File: config.mk
export PLATFORM = asap7
export DESIGN_NAME = ra_bist_march
export DESIGN_NICKNAME = d
export VERILOG_FILES = /design/src/rtl/ra_bist_march.sv
export SDC_FILE = /design/constraint.sdc
export NUM_CORES = 1
export LEC_CHECK = 0
export BUFFER_PORTS_ARGS = -buffer_cell BUFx4_ASAP7_75t_R
export CAP_MARGIN = 30
export CORE_MARGIN = 1
export CORE_UTILIZATION = 35
export CORNER = TC
export DETAILED_ROUTE_END_ITERATION = 8
export PLACE_DENSITY_LB_ADDON = 0.05
export SYNTH_ARGS = -nofsm -noshare
export SYNTH_HDL_FRONTEND = slang
export SYNTH_SLANG_ARGS = --single-unit
File: constraint.sdc
# times in ps, capacitances in fF
create_clock -name clk -period 510 [get_ports clk]
set_clock_uncertainty 20 [all_clocks]
set_input_delay 51 -clock clk [delete_from_list [all_inputs] [get_ports clk]]
set_output_delay 51 -clock clk [all_outputs]
set_load 5 [all_outputs]
File: src/rtl/ra_bist_march.sv
// March C- memory BIST controller with functional-path muxing, pipelined read
// compare and first-fail capture. Status/control words are MSB-first [0:31].
module ra_bist_march #(
  parameter int unsigned AW    = 6,
  parameter int unsigned DW    = 72,
  parameter int unsigned NR    = 2,
  parameter int unsigned RDLAT = 1
) (
  input  logic              clk,
  input  logic              reset,
  input  logic [0:31]       ctl,
  output logic [0:31]       status,
  input  logic [NR-1:0]     rd_enb_in,
  input  logic [NR*AW-1:0]  rd_adr_in,
  input  logic [NR*DW-1:0]  rd_dat,
  input  logic              wr_enb_in,
  input  logic [AW-1:0]     wr_adr_in,
  input  logic [DW-1:0]     wr_dat_in,
  output logic [NR-1:0]     rd_enb_out,
  output logic [NR*AW-1:0]  rd_adr_out,
  output logic              wr_enb_out,
  output logic [AW-1:0]     wr_adr_out,
  output logic [DW-1:0]     wr_dat_out
);

  localparam logic [1:0] S_IDLE  = 2'd0;
  localparam logic [1:0] S_RUN   = 2'd1;
  localparam logic [1:0] S_DRAIN = 2'd2;
  localparam logic [1:0] S_DONE  = 2'd3;

  localparam logic [AW-1:0] ADR_LAST   = '1;
  localparam logic [15:0]   DRAIN_LAST = 16'(RDLAT - 1);

  logic [1:0]    state_q, state_d;
  logic [2:0]    elem_q, elem_d;
  logic [AW-1:0] adr_q, adr_d;
  logic          op_q, op_d;
  logic [15:0]   drain_q, drain_d;
  logic          start_prev_q;
  logic          bg_q;
  logic [3:0]    mask_q;

  logic          fail_q;
  logic [7:0]    cnt_q;
  logic [2:0]    ffelem_q;
  logic [1:0]    ffport_q;
  logic [AW-1:0] ffadr_q;

  logic          pv_q    [RDLAT];
  logic [DW-1:0] pdat_q  [RDLAT];
  logic [2:0]    pelem_q [RDLAT];
  logic [AW-1:0] padr_q  [RDLAT];

  logic          busy, start_go, abort;
  logic          up, is_rd, last_op, last_adr, data_one;
  logic [DW-1:0] pat;
  logic [NR-1:0] mis;
  logic          mis_any;
  logic [1:0]    mis_port;
  logic          unused_ctl;

  assign unused_ctl = ^{ctl[3], ctl[8:31]};

  assign busy     = (state_q == S_RUN) || (state_q == S_DRAIN);
  assign abort    = busy && ctl[1];
  assign start_go = ctl[0] && !start_prev_q && ((state_q == S_IDLE) || (state_q == S_DONE));

  // Decode the current March C- operation from element and op slot
  always_comb begin
    up       = (elem_q < 3'd3);
    is_rd    = (elem_q != 3'd0) && !op_q;
    last_op  = ((elem_q == 3'd0) || (elem_q == 3'd5)) ? 1'b1 : op_q;
    last_adr = up ? (adr_q == ADR_LAST) : (adr_q == '0);
    if (is_rd) data_one = (elem_q == 3'd2) || (elem_q == 3'd4);
    else       data_one = (elem_q == 3'd1) || (elem_q == 3'd3);
  end

  // Background pattern for the current address, inverted for "1" data
  always_comb begin
    pat = '0;
    if (bg_q) begin
      for (int unsigned j = 0; j < DW; j++) begin
        pat[DW-1-j] = ((j % 2) == 1) ^ adr_q[AW-1];
      end
    end
    pat = pat ^ {DW{data_one}};
  end

  // Sequencer next state: addresses advance only after the last op of an element step
  always_comb begin
    state_d = state_q;
    elem_d  = elem_q;
    adr_d   = adr_q;
    op_d    = op_q;
    drain_d = drain_q;
    case (state_q)
      S_IDLE, S_DONE: begin
        if (start_go) begin
          state_d = S_RUN;
          elem_d  = '0;
          adr_d   = '0;
          op_d    = 1'b0;
        end
      end
      S_RUN: begin
        if (abort) begin
          state_d = S_IDLE;
        end else if (!last_op) begin
          op_d = 1'b1;
        end else begin
          op_d = 1'b0;
          if (!last_adr) begin
            adr_d = up ? adr_q + 1'b1 : adr_q - 1'b1;
          end else if (elem_q == 3'd5) begin
            state_d = S_DRAIN;
            drain_d = '0;
          end else begin
            elem_d = elem_q + 3'd1;
            adr_d  = (elem_q >= 3'd2) ? '1 : '0;
          end
        end
      end
      default: begin
        if (abort) begin
          state_d = S_IDLE;
        end else if (drain_q == DRAIN_LAST) begin
          state_d = S_DONE;
        end else begin
          drain_d = drain_q + 16'd1;
        end
      end
    endcase
  end

  // Sequencer and latched-configuration registers
  always_ff @(posedge clk) begin
    if (reset) begin
      state_q      <= S_IDLE;
      elem_q       <= '0;
      adr_q        <= '0;
      op_q         <= 1'b0;
      drain_q      <= '0;
      start_prev_q <= 1'b0;
      bg_q         <= 1'b0;
      mask_q       <= '0;
    end else begin
      state_q      <= state_d;
      elem_q       <= elem_d;
      adr_q        <= adr_d;
      op_q         <= op_d;
      drain_q      <= drain_d;
      start_prev_q <= ctl[0];
      if (start_go) begin
        bg_q   <= ctl[2];
        mask_q <= {ctl[7], ctl[6], ctl[5], ctl[4]};
      end
    end
  end

  // Expected-data pipeline aligned with the array read latency
  always_ff @(posedge clk) begin
    pdat_q[0]  <= pat;
    pelem_q[0] <= elem_q;
    padr_q[0]  <= adr_q;
    for (int unsigned k = 1; k < RDLAT; k++) begin
      pdat_q[k]  <= pdat_q[k-1];
      pelem_q[k] <= pelem_q[k-1];
      padr_q[k]  <= padr_q[k-1];
    end
    if (reset || abort || start_go) begin
      for (int unsigned k = 0; k < RDLAT; k++) pv_q[k] <= 1'b0;
    end else begin
      pv_q[0] <= (state_q == S_RUN) && is_rd;
      for (int unsigned k = 1; k < RDLAT; k++) pv_q[k] <= pv_q[k-1];
    end
  end

  // Per-port compare of returned data; lowest mismatching port wins
  always_comb begin
    logic found;
    mis      = '0;
    mis_port = '0;
    found    = 1'b0;
    for (int unsigned i = 0; i < NR; i++) begin
      if (pv_q[RDLAT-1] && mask_q[i] && (rd_dat[i*DW +: DW] != pdat_q[RDLAT-1])) begin
        mis[i] = 1'b1;
        if (!found) begin
          mis_port = 2'(i);
          found    = 1'b1;
        end
      end
    end
    mis_any = |mis;
  end

  // Fail flag, saturating count and first-fail capture
  always_ff @(posedge clk) begin
    if (reset || start_go) begin
      fail_q   <= 1'b0;
      cnt_q    <= '0;
      ffelem_q <= '0;
      ffport_q <= '0;
      ffadr_q  <= '0;
    end else if (busy && !abort && mis_any) begin
      fail_q <= 1'b1;
      if (cnt_q != 8'hFF) cnt_q <= cnt_q + 8'd1;
      if (!fail_q) begin
        ffelem_q <= pelem_q[RDLAT-1];
        ffadr_q  <= padr_q[RDLAT-1];
        ffport_q <= mis_port;
      end
    end
  end

  // Status word assembly
  always_comb begin
    status        = '0;
    status[0]     = busy;
    status[1]     = (state_q == S_DONE);
    status[2]     = fail_q;
    status[3:5]   = ffelem_q;
    status[6:7]   = ffport_q;
    status[8:15]  = cnt_q;
    status[16:31] = 16'(ffadr_q);
  end

  // Array request mux: BIST owns the array while busy, functional path otherwise
  always_comb begin
    if (busy) begin
      rd_enb_out = ((state_q == S_RUN) && is_rd) ? '1 : '0;
      rd_adr_out = {NR{adr_q}};
      wr_enb_out = (state_q == S_RUN) && !is_rd;
      wr_adr_out = adr_q;
      wr_dat_out = pat;
    end else begin
      rd_enb_out = rd_enb_in;
      rd_adr_out = rd_adr_in;
      wr_enb_out = wr_enb_in;
      wr_adr_out = wr_adr_in;
      wr_dat_out = wr_dat_in;
    end
  end

endmodule

# Yosys cells after proc, flatten, opt, wreduce, memory -nomap -nowiden
# Memories as Yosys holds them, arrays and structs flattened. A register that Yosys moved wholly into a read port is not among the register bits.
# Index checks and enable logic that the tools add are counted.
# word_totals
ff_bits	43
ramBits	82
in_bits	271
out_inout_bits	125
wordCells	143
mem_count	4
# classes
n_addsub	5
order_cmp	2
eq_ne	23
n_mux	52
bitwise_logic	5
reduce_logical	41
# mem_list
name	words	width	rd	rd_clocked_by_memory_dff	wr	line	source
pdat_q	1	72	1	0	1	50	logic [DW-1:0] pdat_q [RDLAT];
padr_q	1	6	1	1	1	52	logic [AW-1:0] padr_q [RDLAT];
pelem_q	1	3	1	1	1	51	logic [2:0] pelem_q [RDLAT];
pv_q	1	1	1	0	1	49	logic pv_q [RDLAT];
# ops
operator	n
$mux 72	2
$ne 72x72->1	2
$mux 16	6
$xor 72x72->72	1
$mux 6	8
$pmux 16 s2	1
$mux 2	9
$add 16x1->16 const B	1
$logic_not 16->1	1
$mux 1	16
$mux 3	5
$logic_and 1x1->1	12
$mux 12	1
$ne 2x2->1 const B	6
$ne 3x3->1 const B	4
$pmux 6 s2	1
$reduce_and 6->1	2
$reduce_and 5->1	2
$add 8x1->8 const B	1
$logic_or 1x1->1	8
$ne 8x8->1 const B	1
$add 6x1->6 const B	1
$eq 3x2->1 const B	2
$eq 3x3->1 const B	2
24 further kinds	33

# Depth between registers and ports, before layout
# Gate-level depths: netlist (run 1).
# depth
word_depth	8
depth_mapped	11
mapped_depth_nobuf	9

# Least setup slack after synthesis (run 1)
# No wires, ideal clock.
# synth_path
kind	flip-flop to flip-flop
from	register elem_q[1]
to	register drain_q[15]
setup_ps	14.9
t_arrival_ps	384.6
required_ps	475.1
path_slack_ps	90.5
stages_incl_launch_ff	11
path_cell_list	DFFHQNx1 OA21x2 INVx2 OR5x1 AO211x2 AO21x1 OR4x1 BUFx3 OR4x1 XOR2x2 AND2x4
# synth_between
elab_chain_len	5
elab_cells_between_ends	10
# synth_lines
element	line	source
from (decl)	35	logic [2:0] elem_q, elem_d;
from (signal assigned)	148	elem_q <= elem_d;
branches (longest 4 deep; another with $lt 3x2->1)	-	
$reduce_and 6->1 (no source line) (*)	-	
to (signal assigned)	151	drain_q <= drain_d;
to (decl)	38	logic [15:0] drain_q, drain_d;
# Mark *: on every way between the ends.
# A chain may end at the register's enable or synchronous reset.

# Worst setup path in the final report (run 1)
# layout_path
from	register elem_q[1]
to	output wr_dat_out[37]
# layout_between
elab_chain_len	5
elab_cells_between_ends	11
# layout_lines
element	line	source
$eq 3x1->1, or another cell as far along	75	else data_one = (elem_q == 3'd1) || (elem_q == 3'd3);
$logic_or 1x1->1, or another cell as far along	75	
$mux 1 (*)	74	if (is_rd) data_one = (elem_q == 3'd2) || (elem_q == 3'd4);
$xor 72x72->72 (*)	86	pat = pat ^ {DW{data_one}};
$mux 72 (*)	229	if (busy) begin
to (decl)	23	output logic [DW-1:0] wr_dat_out
# Mark *: on every way between the ends. The rest lies on a longest branch, timed or not.

==> flow_summary.toml, run 1 <==
[run_status]
outcome = "complete, no violations"

[power_and_ir_drop]
p_seq_share_pct = 30.2
power_mw = 0.5356
p_comb_share_pct = 47.1
switchingPower_mw = 0.1845
ir_drop_mv = 1.832
p_int_mw = 0.3510
p_sw_share_pct = 34.45
leakagePower_nw = 108.1
pwr-share-clk_pct = 22.7
p_per_area_nw_per_um2 = 4892

[clock_network]
cts_num_sinks = 63
post-cts-setup-buffers = 0
cts.path.max_buffers = 2
cts.clk_slew.worst_paths_ps = 20
cts-buffers-inserted = 9
clk_latency_ps = 61
cts_tree = "done"
htreeDepth = 3
cts-root-buf = "BUFx4"

[critical_path]
cp_max_fo = 36
cpMostUsedCell = "AO21x1"
slowest_delay_ps = 75
start_kind = "flop"
critical_path_class = "flop to output port"
cp_slowest_cell = "DFFHQNx1"
end_kind = "output port"
cp_cell_sequence = "XOR2x2, AND3x1, AO21x1, XNOR2x2, AND2x2, AO21x1, BUFx4"
crit_arrival_ps = 406
critPathBufInv = 1
crit_family = "simple AND/OR/NAND/NOR gates"
cp.required_ps = 439

[die]
die_y_um = 16.14
die_area_um2 = 260.4
core_um2 = 197.9
pin_count = 396
die-width_um = 16.14
num_rows = 52
start_util_pct = 35.35

[global_routing]
grt_start_max_net_pins = 39
grt_pass1_wl_um = 3864
globalRoute.totalOverflow = 0
first_global_vias = 7091
gr-usage-all-layers_pct = 11.68

[route]
num_vias = 7601
wl_per_cell_um = 2.468
ant_nets = 0
dr.pass1.iters = 4
avgViaCountPerCell = 7.071
drc = 0
routed_wl_um = 2653
first_iter_violations = 194

[synth]
synth_comb_area_leader = "simple AND/OR/NAND/NOR gates"
ys_ff_latch = 63
synth_compound_area_share_pct = 28.82
synth-simple-area-share_pct = 31.51
ys_warn_count = 1
synth-xor-area-share_pct = 3.210
yosysSeqAreaShare_pct = 26.26
avgSynthCellArea_um2 = 0.1114
syn_area_um2 = 69.96
synthCells = 628
synth_flop_cell = "DFFHQNx1"
synth-async-reset-ratio_pct = 0
yosys.area_share.adder_pct = 0.2918
synth_cell_type_count = 33

[final_layout]
layout_common_cells = "366 x BUFx4, 139 x AO21x1, 77 x INVx1"
final_common_cell = "BUFx4"
finalCoreUtilization_pct = 55.33
layout.area.seq_um2 = 18.37
antenna_cells = 0
syn_to_final_growth_pct = 56.52
multi_input_area_um2 = 44.66
num-nets-final = 1239
fill_cells = 1084
drive_gt1_share_pct = 47.17

[placement]
gp_congestion = 0.6342
dp_hpwl_um = 2226
numPortBuffers = 357
place_worst_setup_slack_ps = 63.16

[timing]
period_share_pct = 93.60
maxSlewViolCount = 0
tns_ps = 0
worst_pin_slew_ps = 132.6
rsz0062_at_grt = "no"
hold_viol_final = 0
finalSetupViolCount = 0
max_freq_mhz = 2095
fin_crit_ps = 477.3
finalWorstSetupSlack_ps = 32.66
slew_headroom_pct = 58.57

[hold_path]
worst_hold_path_type = "primary input to flop"

[job]
cap_violations = 0
flip-flops by register name, summed over array words and instances, names as in the netlist:
| signal | count |
|---|---|
| ffport_q | 1 |
| op_q | 1 |
| fail_q | 1 |
| drain_q | 16 |
| ffelem_q | 3 |
| bg_q | 1 |
| state_q | 2 |
| padr_q | 6 |
| cnt_q | 8 |
| ffadr_q | 6 |
| elem_q | 3 |
| adr_q | 6 |
| pv_q | 1 |
| pdat_q | 2 |
| mask_q | 2 |
| start_prev_q | 1 |
| pelem_q | 3 |
per-layer routing:
metal  share of wire [%]  GRT usage [%]  wire length (um)  vias up
M5                   8.8          5.655               233        2
M4                    18          8.611               490      209
M1                     -              -                 -     2925
M6                     0              0                 0        0
M7                     0              0                 0        -
M2                    34          24.04               900     3797
M3                    39          19.81              1029      668
cells by family after synthesis:
group | Yosys count
and+or+nand+nor | 221
buffers and inverters | 125
AOI/OAI and AO/OA | 203
adders and majority gates | 1
other | 1
DFF | 63
xor gates and xnor gates | 14
area by class of cell:
class	count	share of cell area, %
clock buffer	14	1.704
clock inverter	1	0.06658
inverter	78	3.129
multi-input combinational	439	40.79
sequential	63	16.78
tap	104	2.770
tie	11	0.4394
timing repair buffer	365	34.33
power by group through the flow:
stage | registers [mW] | logic (mW) | clock network (mW)
CTS | 0.162 | 0.253 | 0.123
detailed placement | 0.168 | 0.252 | 0
finish | 0.162 | 0.252 | 0.121
global route | 0.162 | 0.260 | 0.127
global placement | 0.168 | 0.247 | 0
floorplan | 0.165 | 0.137 | 0
per-stage QoR:
step | cell area [um2] | hold slack (ps) | cells
after global routing | 109.5 | 0.7467 | 1075
after CTS | 109.5 | 1.255 | 1075
final | 109.5 | 3.559 | 1075
after floorplan | 70.39 | 36.31 | 638
after detailed placement | 107.5 | 40.13 | 1059
after global placement | 106.8 | 38.77 | 1057
path summary, 6_finish.rpt:
| check | from | to | slack (ps) | depth (start not counted) |
|---|---|---|---|---|
| worst max register to register | pdat_q[0][70] | ffelem_q[1] | 64 | 9 |
| worst min-delay path | ctl[0] | start_prev_q | 4 | 2 |
| worst max-delay path | elem_q[1] | wr_dat_out[37] | 33 | 7 |
| worst min register to register | ffport_q[0] | ffport_q[0] | 40 | 1 |
cell usage after synthesis (3+ instances only):
library cell  number  area (um2)
OR5x1              3      0.3499
AO21x1           139       12.16
XNOR2x2            7       1.123
OR4x1             31       3.164
DFFHQNx1          63       18.37
NOR2x1            21       1.837
NOR3x1            10       1.604
OA211x2           17       1.983
OA21x2            14       1.429
AOI211x1           6       1.050
AOI21x1           10       1.166
AND5x1            19       2.216
AND2x2            20       1.750
INVx1             77       3.368
NAND2x1           17       1.487
XOR2x2             7       1.123
OR3x1             25       2.187
NAND3x1            5      0.8019
OAI21x1           10       1.166
AND4x1            32       3.266
AND3x1            30       2.624
OR2x2              7      0.6124
BUFx2             45       3.281
what timing repair did:
action	in CTS	in global routing
endpoints found under the hold margin	5	0
hold buffers	1	0
gates resized for setup	0	0
(Power assumes the default switching activity.)
==> run 2, diff against run 1 <==
- ABC_AREA: default -> 1
==> flow_summary.toml, run 2 <==
[final_layout]
top_regs = "drain_q (16), cnt_q (8)"
top_register = "drain_q"
final_cells = 1302
final_common_cell = "BUFx4"
syn_to_final_growth_pct = 42.34
layout_common_cells = "366 x BUFx4, 118 x NOR2x1, 117 x NAND2x1"
antenna_cells = 0
design_area_um2 = 130.9
largest_register_ffs = 16
finalCoreUtilization_pct = 50.90
drive_gt1_share_pct = 40.79
num-nets-final = 1452

[critical_path]
critical_path_class = "flop to output port"
cp.required_ps = 439
crit_arrival_ps = 404
start_kind = "flop"
cp_max_fo = 36
reg2reg_slack_ps = 101
crit-reg2reg-capture = "drain_q[8]"
rr_startpoint = "elem_q[0]"
r2r.worst_path.cells = 9
end_kind = "output port"

[timing]
rsz0062_at_grt = "no"
finalSetupViolCount = 0
slew_headroom_pct = 38.49
fin_crit_ps = 474.8
worst_pin_slew_ps = 196.8
hold_viol_final = 0
period_share_pct = 93.09
tns_ps = 0
maxSlewViolCount = 0
max_freq_mhz = 2106
finalWorstSetupSlack_ps = 35.22

[clock_network]
cts.path.max_buffers = 2
cts.clk_slew.worst_paths_ps = 21
cts-buffers-inserted = 9
hold_buffers = 2
cts_tree = "done"
clk_latency_ps = 62
htreeDepth = 3
cts_num_sinks = 63
post-cts-setup-buffers = 0
cts-root-buf = "BUFx4"
cts_resized = 0

[die]
start_util_pct = 35.76
num_rows = 59
die-width_um = 18.21
pin_count = 396
die_area_um2 = 331.6
core_um2 = 257.2
die_y_um = 18.21

[hold_path]
worst_hold_path_type = "primary input to flop"
holdCritStartpoint = "ctl[5]"
worstHoldEndpoint = "mask_q[1]"
hold_depth = 2

[route]
ant_nets = 0
avgViaCountPerCell = 6.448
first_iter_violations = 166
num_vias = 8395
wl_per_cell_um = 2.237
routed_wl_um = 2913
drc = 0
dr.pass1.iters = 4

[global_routing]
grt_pass1_wl_um = 4199
gr-usage-all-layers_pct = 10.11
globalRoute.totalOverflow = 0
first_global_vias = 7977
grt_start_max_net_pins = 100

[synth]
synth.most_common_cell = "NOR2x1"
yosysSeqAreaShare_pct = 19.97
avgSynthCellArea_um2 = 0.1096
synth-async-reset-ratio_pct = 0
ys_ff_latch = 63
synth_flop_cell = "DFFHQNx1"
synth_cell_type_count = 33
synthCells = 839
synth_top_area_share_pct = 19.97
netlist_top_cells_area = "DFFHQNx1 20%, NOR2x1 11%, NAND2x1 11%, AO21x1 11%, NAND3x1 7.7%"
syn_area_um2 = 91.99
ys_warn_count = 1
synth_top_area_cell = "DFFHQNx1"
synth_common_cells = "118 x NOR2x1, 117 x NAND2x1, 111 x AO21x1"

[job]
cap_violations = 0

[placement]
dp_cells = 1285
numPortBuffers = 357
placed_area_um2 = 129.3
dp_hpwl_um = 2454
place_worst_setup_slack_ps = 98.15
gp_congestion = 0.6225

[run_status]
outcome = "complete, no violations"

[power_and_ir_drop]
leakagePower_nw = 121.0
ir_drop_mv = 5.189
p_per_area_nw_per_um2 = 8480
[run 2: cell count changes after synthesis, moves of 13 or more]
| cell | before | now |
|---|---|---|
| NAND3x1 | 5 | 44 |
| AND5x1 | 19 | 0 |
| OR3x1 | 25 | 11 |
| NOR2x1 | 21 | 118 |
| OA211x2 | 17 | 4 |
| AOI21x1 | 10 | 45 |
| NAND2x1 | 17 | 117 |
| OR4x1 | 31 | 1 |
| AND2x2 | 20 | 47 |
| AND4x1 | 32 | 11 |
| OAI21x1 | 10 | 31 |
| AO21x1 | 139 | 111 |
[run 2: stage by stage]
step / hold slack [ps] / total power, mW
after floorplan: 27.50 / 0.7338
after global placement: 27.91 / 1.025
after detailed placement: 28.49 / 1.023
after CTS: 5.861 / 1.118
after global routing: 3.844 / 1.149
final: 7.855 / 1.110
[run 2: final cells by class]
class	instances	area, um2
inverter	85	3.878
tie	11	0.4811
sequential	63	18.37
clock buffer	12	1.225
fill	1465	126.3
tap	118	3.441
timing repair buffer	367	37.34
clock inverter	3	0.2187
multi-input combinational	643	65.97
[run 2: where the power goes]
part	switching, mW	leakage, nW	internal, mW
clock network	0.0529	1.65	0.0430
logic	0.467	105	0.351
registers	0.0186	13.9	0.177
[run 2: kinds of logic (layout without fill, tap and decap cells)]
| family | after synthesis | after routing | synth area share [%] |
|---|---|---|---|
| flip-flops | 63 | 63 | 19.97 |
| other | 1 | 11 | 0.04755 |
| XOR/XNOR | 19 | 19 | 3.313 |
| buffers and inverters | 132 | 467 | 8.258 |
| adder cells (fa/ha/maj) | 1 | 1 | 0.2219 |
| AO/OA/AOI/OAI | 213 | 213 | 23.63 |
| AND/OR/NAND/NOR | 410 | 410 | 44.56 |
[run 2: worst max path at each step]
stage | startpoint | to | slack (ps) | cells after the start
floorplan | pdat_q[0][70] | ffport_q[0] | 155 | 12
global placement | elem_q[0] | drain_q[8] | 99 | 9
detailed placement | elem_q[0] | drain_q[8] | 98 | 9
CTS | elem_q[1] | wr_dat_out[50] | 35 | 8
global route | elem_q[1] | wr_dat_out[50] | 17 | 8
finish | elem_q[1] | wr_dat_out[65] | 35 | 8
[run 2: worst max-delay path: stages (launching register included)]
cell and delay [ps]:
DFFHQNx1 71, AND2x2 30, INVx1 14, AO21x1 24
AND2x2 21, XOR2x2 34, AND2x2 69, AO21x1 36
BUFx4 31
[run 2: layer usage]
metal	part of all wire [%]	track usage (%)	wire [um]
M2	37	22.84	1078
M3	39	17.47	1141
M4	14	5.237	406
M5	9.7	4.672	284
M6	0	0	0
M7	0.034	0	1
==> run 3, diff against run 2 <==
- CORE_UTILIZATION: 35 -> 25
==> flow_summary.toml, run 3 (same netlist as run 2, synthesis figures left out) <==
[global_routing]
grt.m2_usage_pct = 17.41
grt_start_max_net_pins = 100
grtUsagem3_pct = 14.25
globalRoute.totalOverflow = 0
grt_use_m4_pct = 3.830
busiest_layer = "M2"
grt_pass1_wl_um = 4595
gr-usage-all-layers_pct = 8.298
first_global_vias = 7958

[power_and_ir_drop]
p_per_area_nw_per_um2 = 8468
leakagePower_nw = 121.3
ir_drop_mv = 3.369

[timing]
finalSetupViolCount = 0
rsz0062_at_grt = "no"
period_share_pct = 94.09
hold_viol_final = 0
max_freq_mhz = 2084
worst_pin_slew_ps = 183.1
slew_headroom_pct = 42.78
tns_ps = 0
maxSlewViolCount = 0
finalWorstSetupSlack_ps = 30.13
fin_crit_ps = 479.9

[critical_path]
start_kind = "flop"
crit-reg2reg-capture = "drain_q[2]"
r2r.worst_path.cells = 10
reg2reg_slack_ps = 109
cp.required_ps = 439
critical_path_class = "flop to output port"
rr_startpoint = "elem_q[0]"
end_kind = "output port"
cp_max_fo = 36
crit_arrival_ps = 409

[final_layout]
top_regs = "drain_q (16), cnt_q (8)"
final_common_cell = "BUFx4"
layout_common_cells = "366 x BUFx4, 118 x NOR2x1, 117 x NAND2x1"
design_area_um2 = 131.7
num-nets-final = 1453
drive_gt1_share_pct = 40.74
syn_to_final_growth_pct = 43.21
largest_register_ffs = 16
top_register = "drain_q"
antenna_cells = 0

[placement]
dp_hpwl_um = 2656
placed_area_um2 = 130.1
gp_congestion = 0.5752
numPortBuffers = 357
place_worst_setup_slack_ps = 101.1

[clock_network]
cts.clk_slew.worst_paths_ps = 20
cts-buffers-inserted = 9
cts_num_sinks = 63
cts-root-buf = "BUFx4"
cts.path.max_buffers = 2
cts_tree = "done"
clk_latency_ps = 62
htreeDepth = 3

[die]
core_um2 = 361.3
die-width_um = 21.18
num_rows = 70
start_util_pct = 25.46
die_y_um = 21.18
pin_count = 396
die_area_um2 = 448.6

[route]
dr.pass1.iters = 4
drc = 0
routed_wl_um = 3148
avgViaCountPerCell = 6.407
wl_m3_um = 1271
wl_m2_um = 1206
ant_nets = 0
wl_per_cell_um = 2.379
m4_length_um = 299
num_vias = 8477
first_iter_violations = 105

[hold_path]
hold_depth = 2
worstHoldEndpoint = "bg_q"
worst_hold_path_type = "primary input to flop"
holdCritStartpoint = "ctl[2]"

[job]
cap_violations = 0

[run_status]
outcome = "complete, no violations"
run 3: cell count changes in the layout (fill, tap and decap cells not counted), sizes merged:
cell  delta
INV      -3
BUF      +2
run 3: stage by stage:
| step | hold WS (ps) | total power [mW] | cells | utilization, % |
|---|---|---|---|---|
| 2_1_floorplan | 27.50 | 0.7338 | 849 | - |
| 3_3_place_gp | 27.80 | 1.026 | 1308 | 36.00 |
| 3_5_place_dp | 28.16 | 1.024 | 1308 | 36.00 |
| 4_1_cts | 4.179 | 1.128 | 1323 | 36.46 |
| 5_1_grt | 1.103 | 1.159 | 1323 | 36.46 |
| 6_report | 7.479 | 1.116 | 1323 | 36.46 |
run 3: critical path, cell delays in order, from the launching register on:
cell	delay [ps]
DFFHQNx1	72
AND2x2	31
INVx1	12
AO21x1	22
AND2x2	22
XOR2x2	35
AND2x2	66
AO21x1	37
BUFx4	31
run 3: metal layers:
layer | share of wire, % | vias to the layer above
M7 | 0 | -
M1 | - | 3415
M5 | 12 | 2
M3 | 40 | 516
M6 | 0 | 0
M4 | 9.5 | 295
M2 | 38 | 4249
run 3: final cells by class:
class                           count  area [um2]
Clock buffer                       13       1.516
Fill cell                        1908       229.6
Inverter                           85       3.878
Multi-Input combinational cell    643       65.97
Sequential cell                    63       18.37
Tap cell                          140       4.082
Tie cell                           11      0.4811
Timing Repair Buffer              368       37.43
run 3: worst max path at each step:
stage,from,to,slack [ps],depth (start not counted)
finish,elem_q[1],wr_dat_out[54],30,8
global route,elem_q[1],wr_dat_out[54],11,8
CTS,elem_q[1],wr_dat_out[1],29,8
detailed placement,elem_q[1],wr_dat_out[1],101,8
global placement,elem_q[1],wr_dat_out[54],103,8
floorplan,pdat_q[0][70],ffport_q[0],155,12
run 3: timing repair:
item	CTS	global route
hold endpoints to repair	2	0
resized for setup	0	0
hold buffers	2	0
setup buffers	0	0
run 3: power breakdown:
group	total, mW	switching, mW	internal, mW	leakage (nW)
combinational	0.816	0.465	0.351	106
sequential	0.196	0.0187	0.177	13.9
clock	0.104	0.0503	0.0535	1.89
total	1.12	0.534	0.582	121
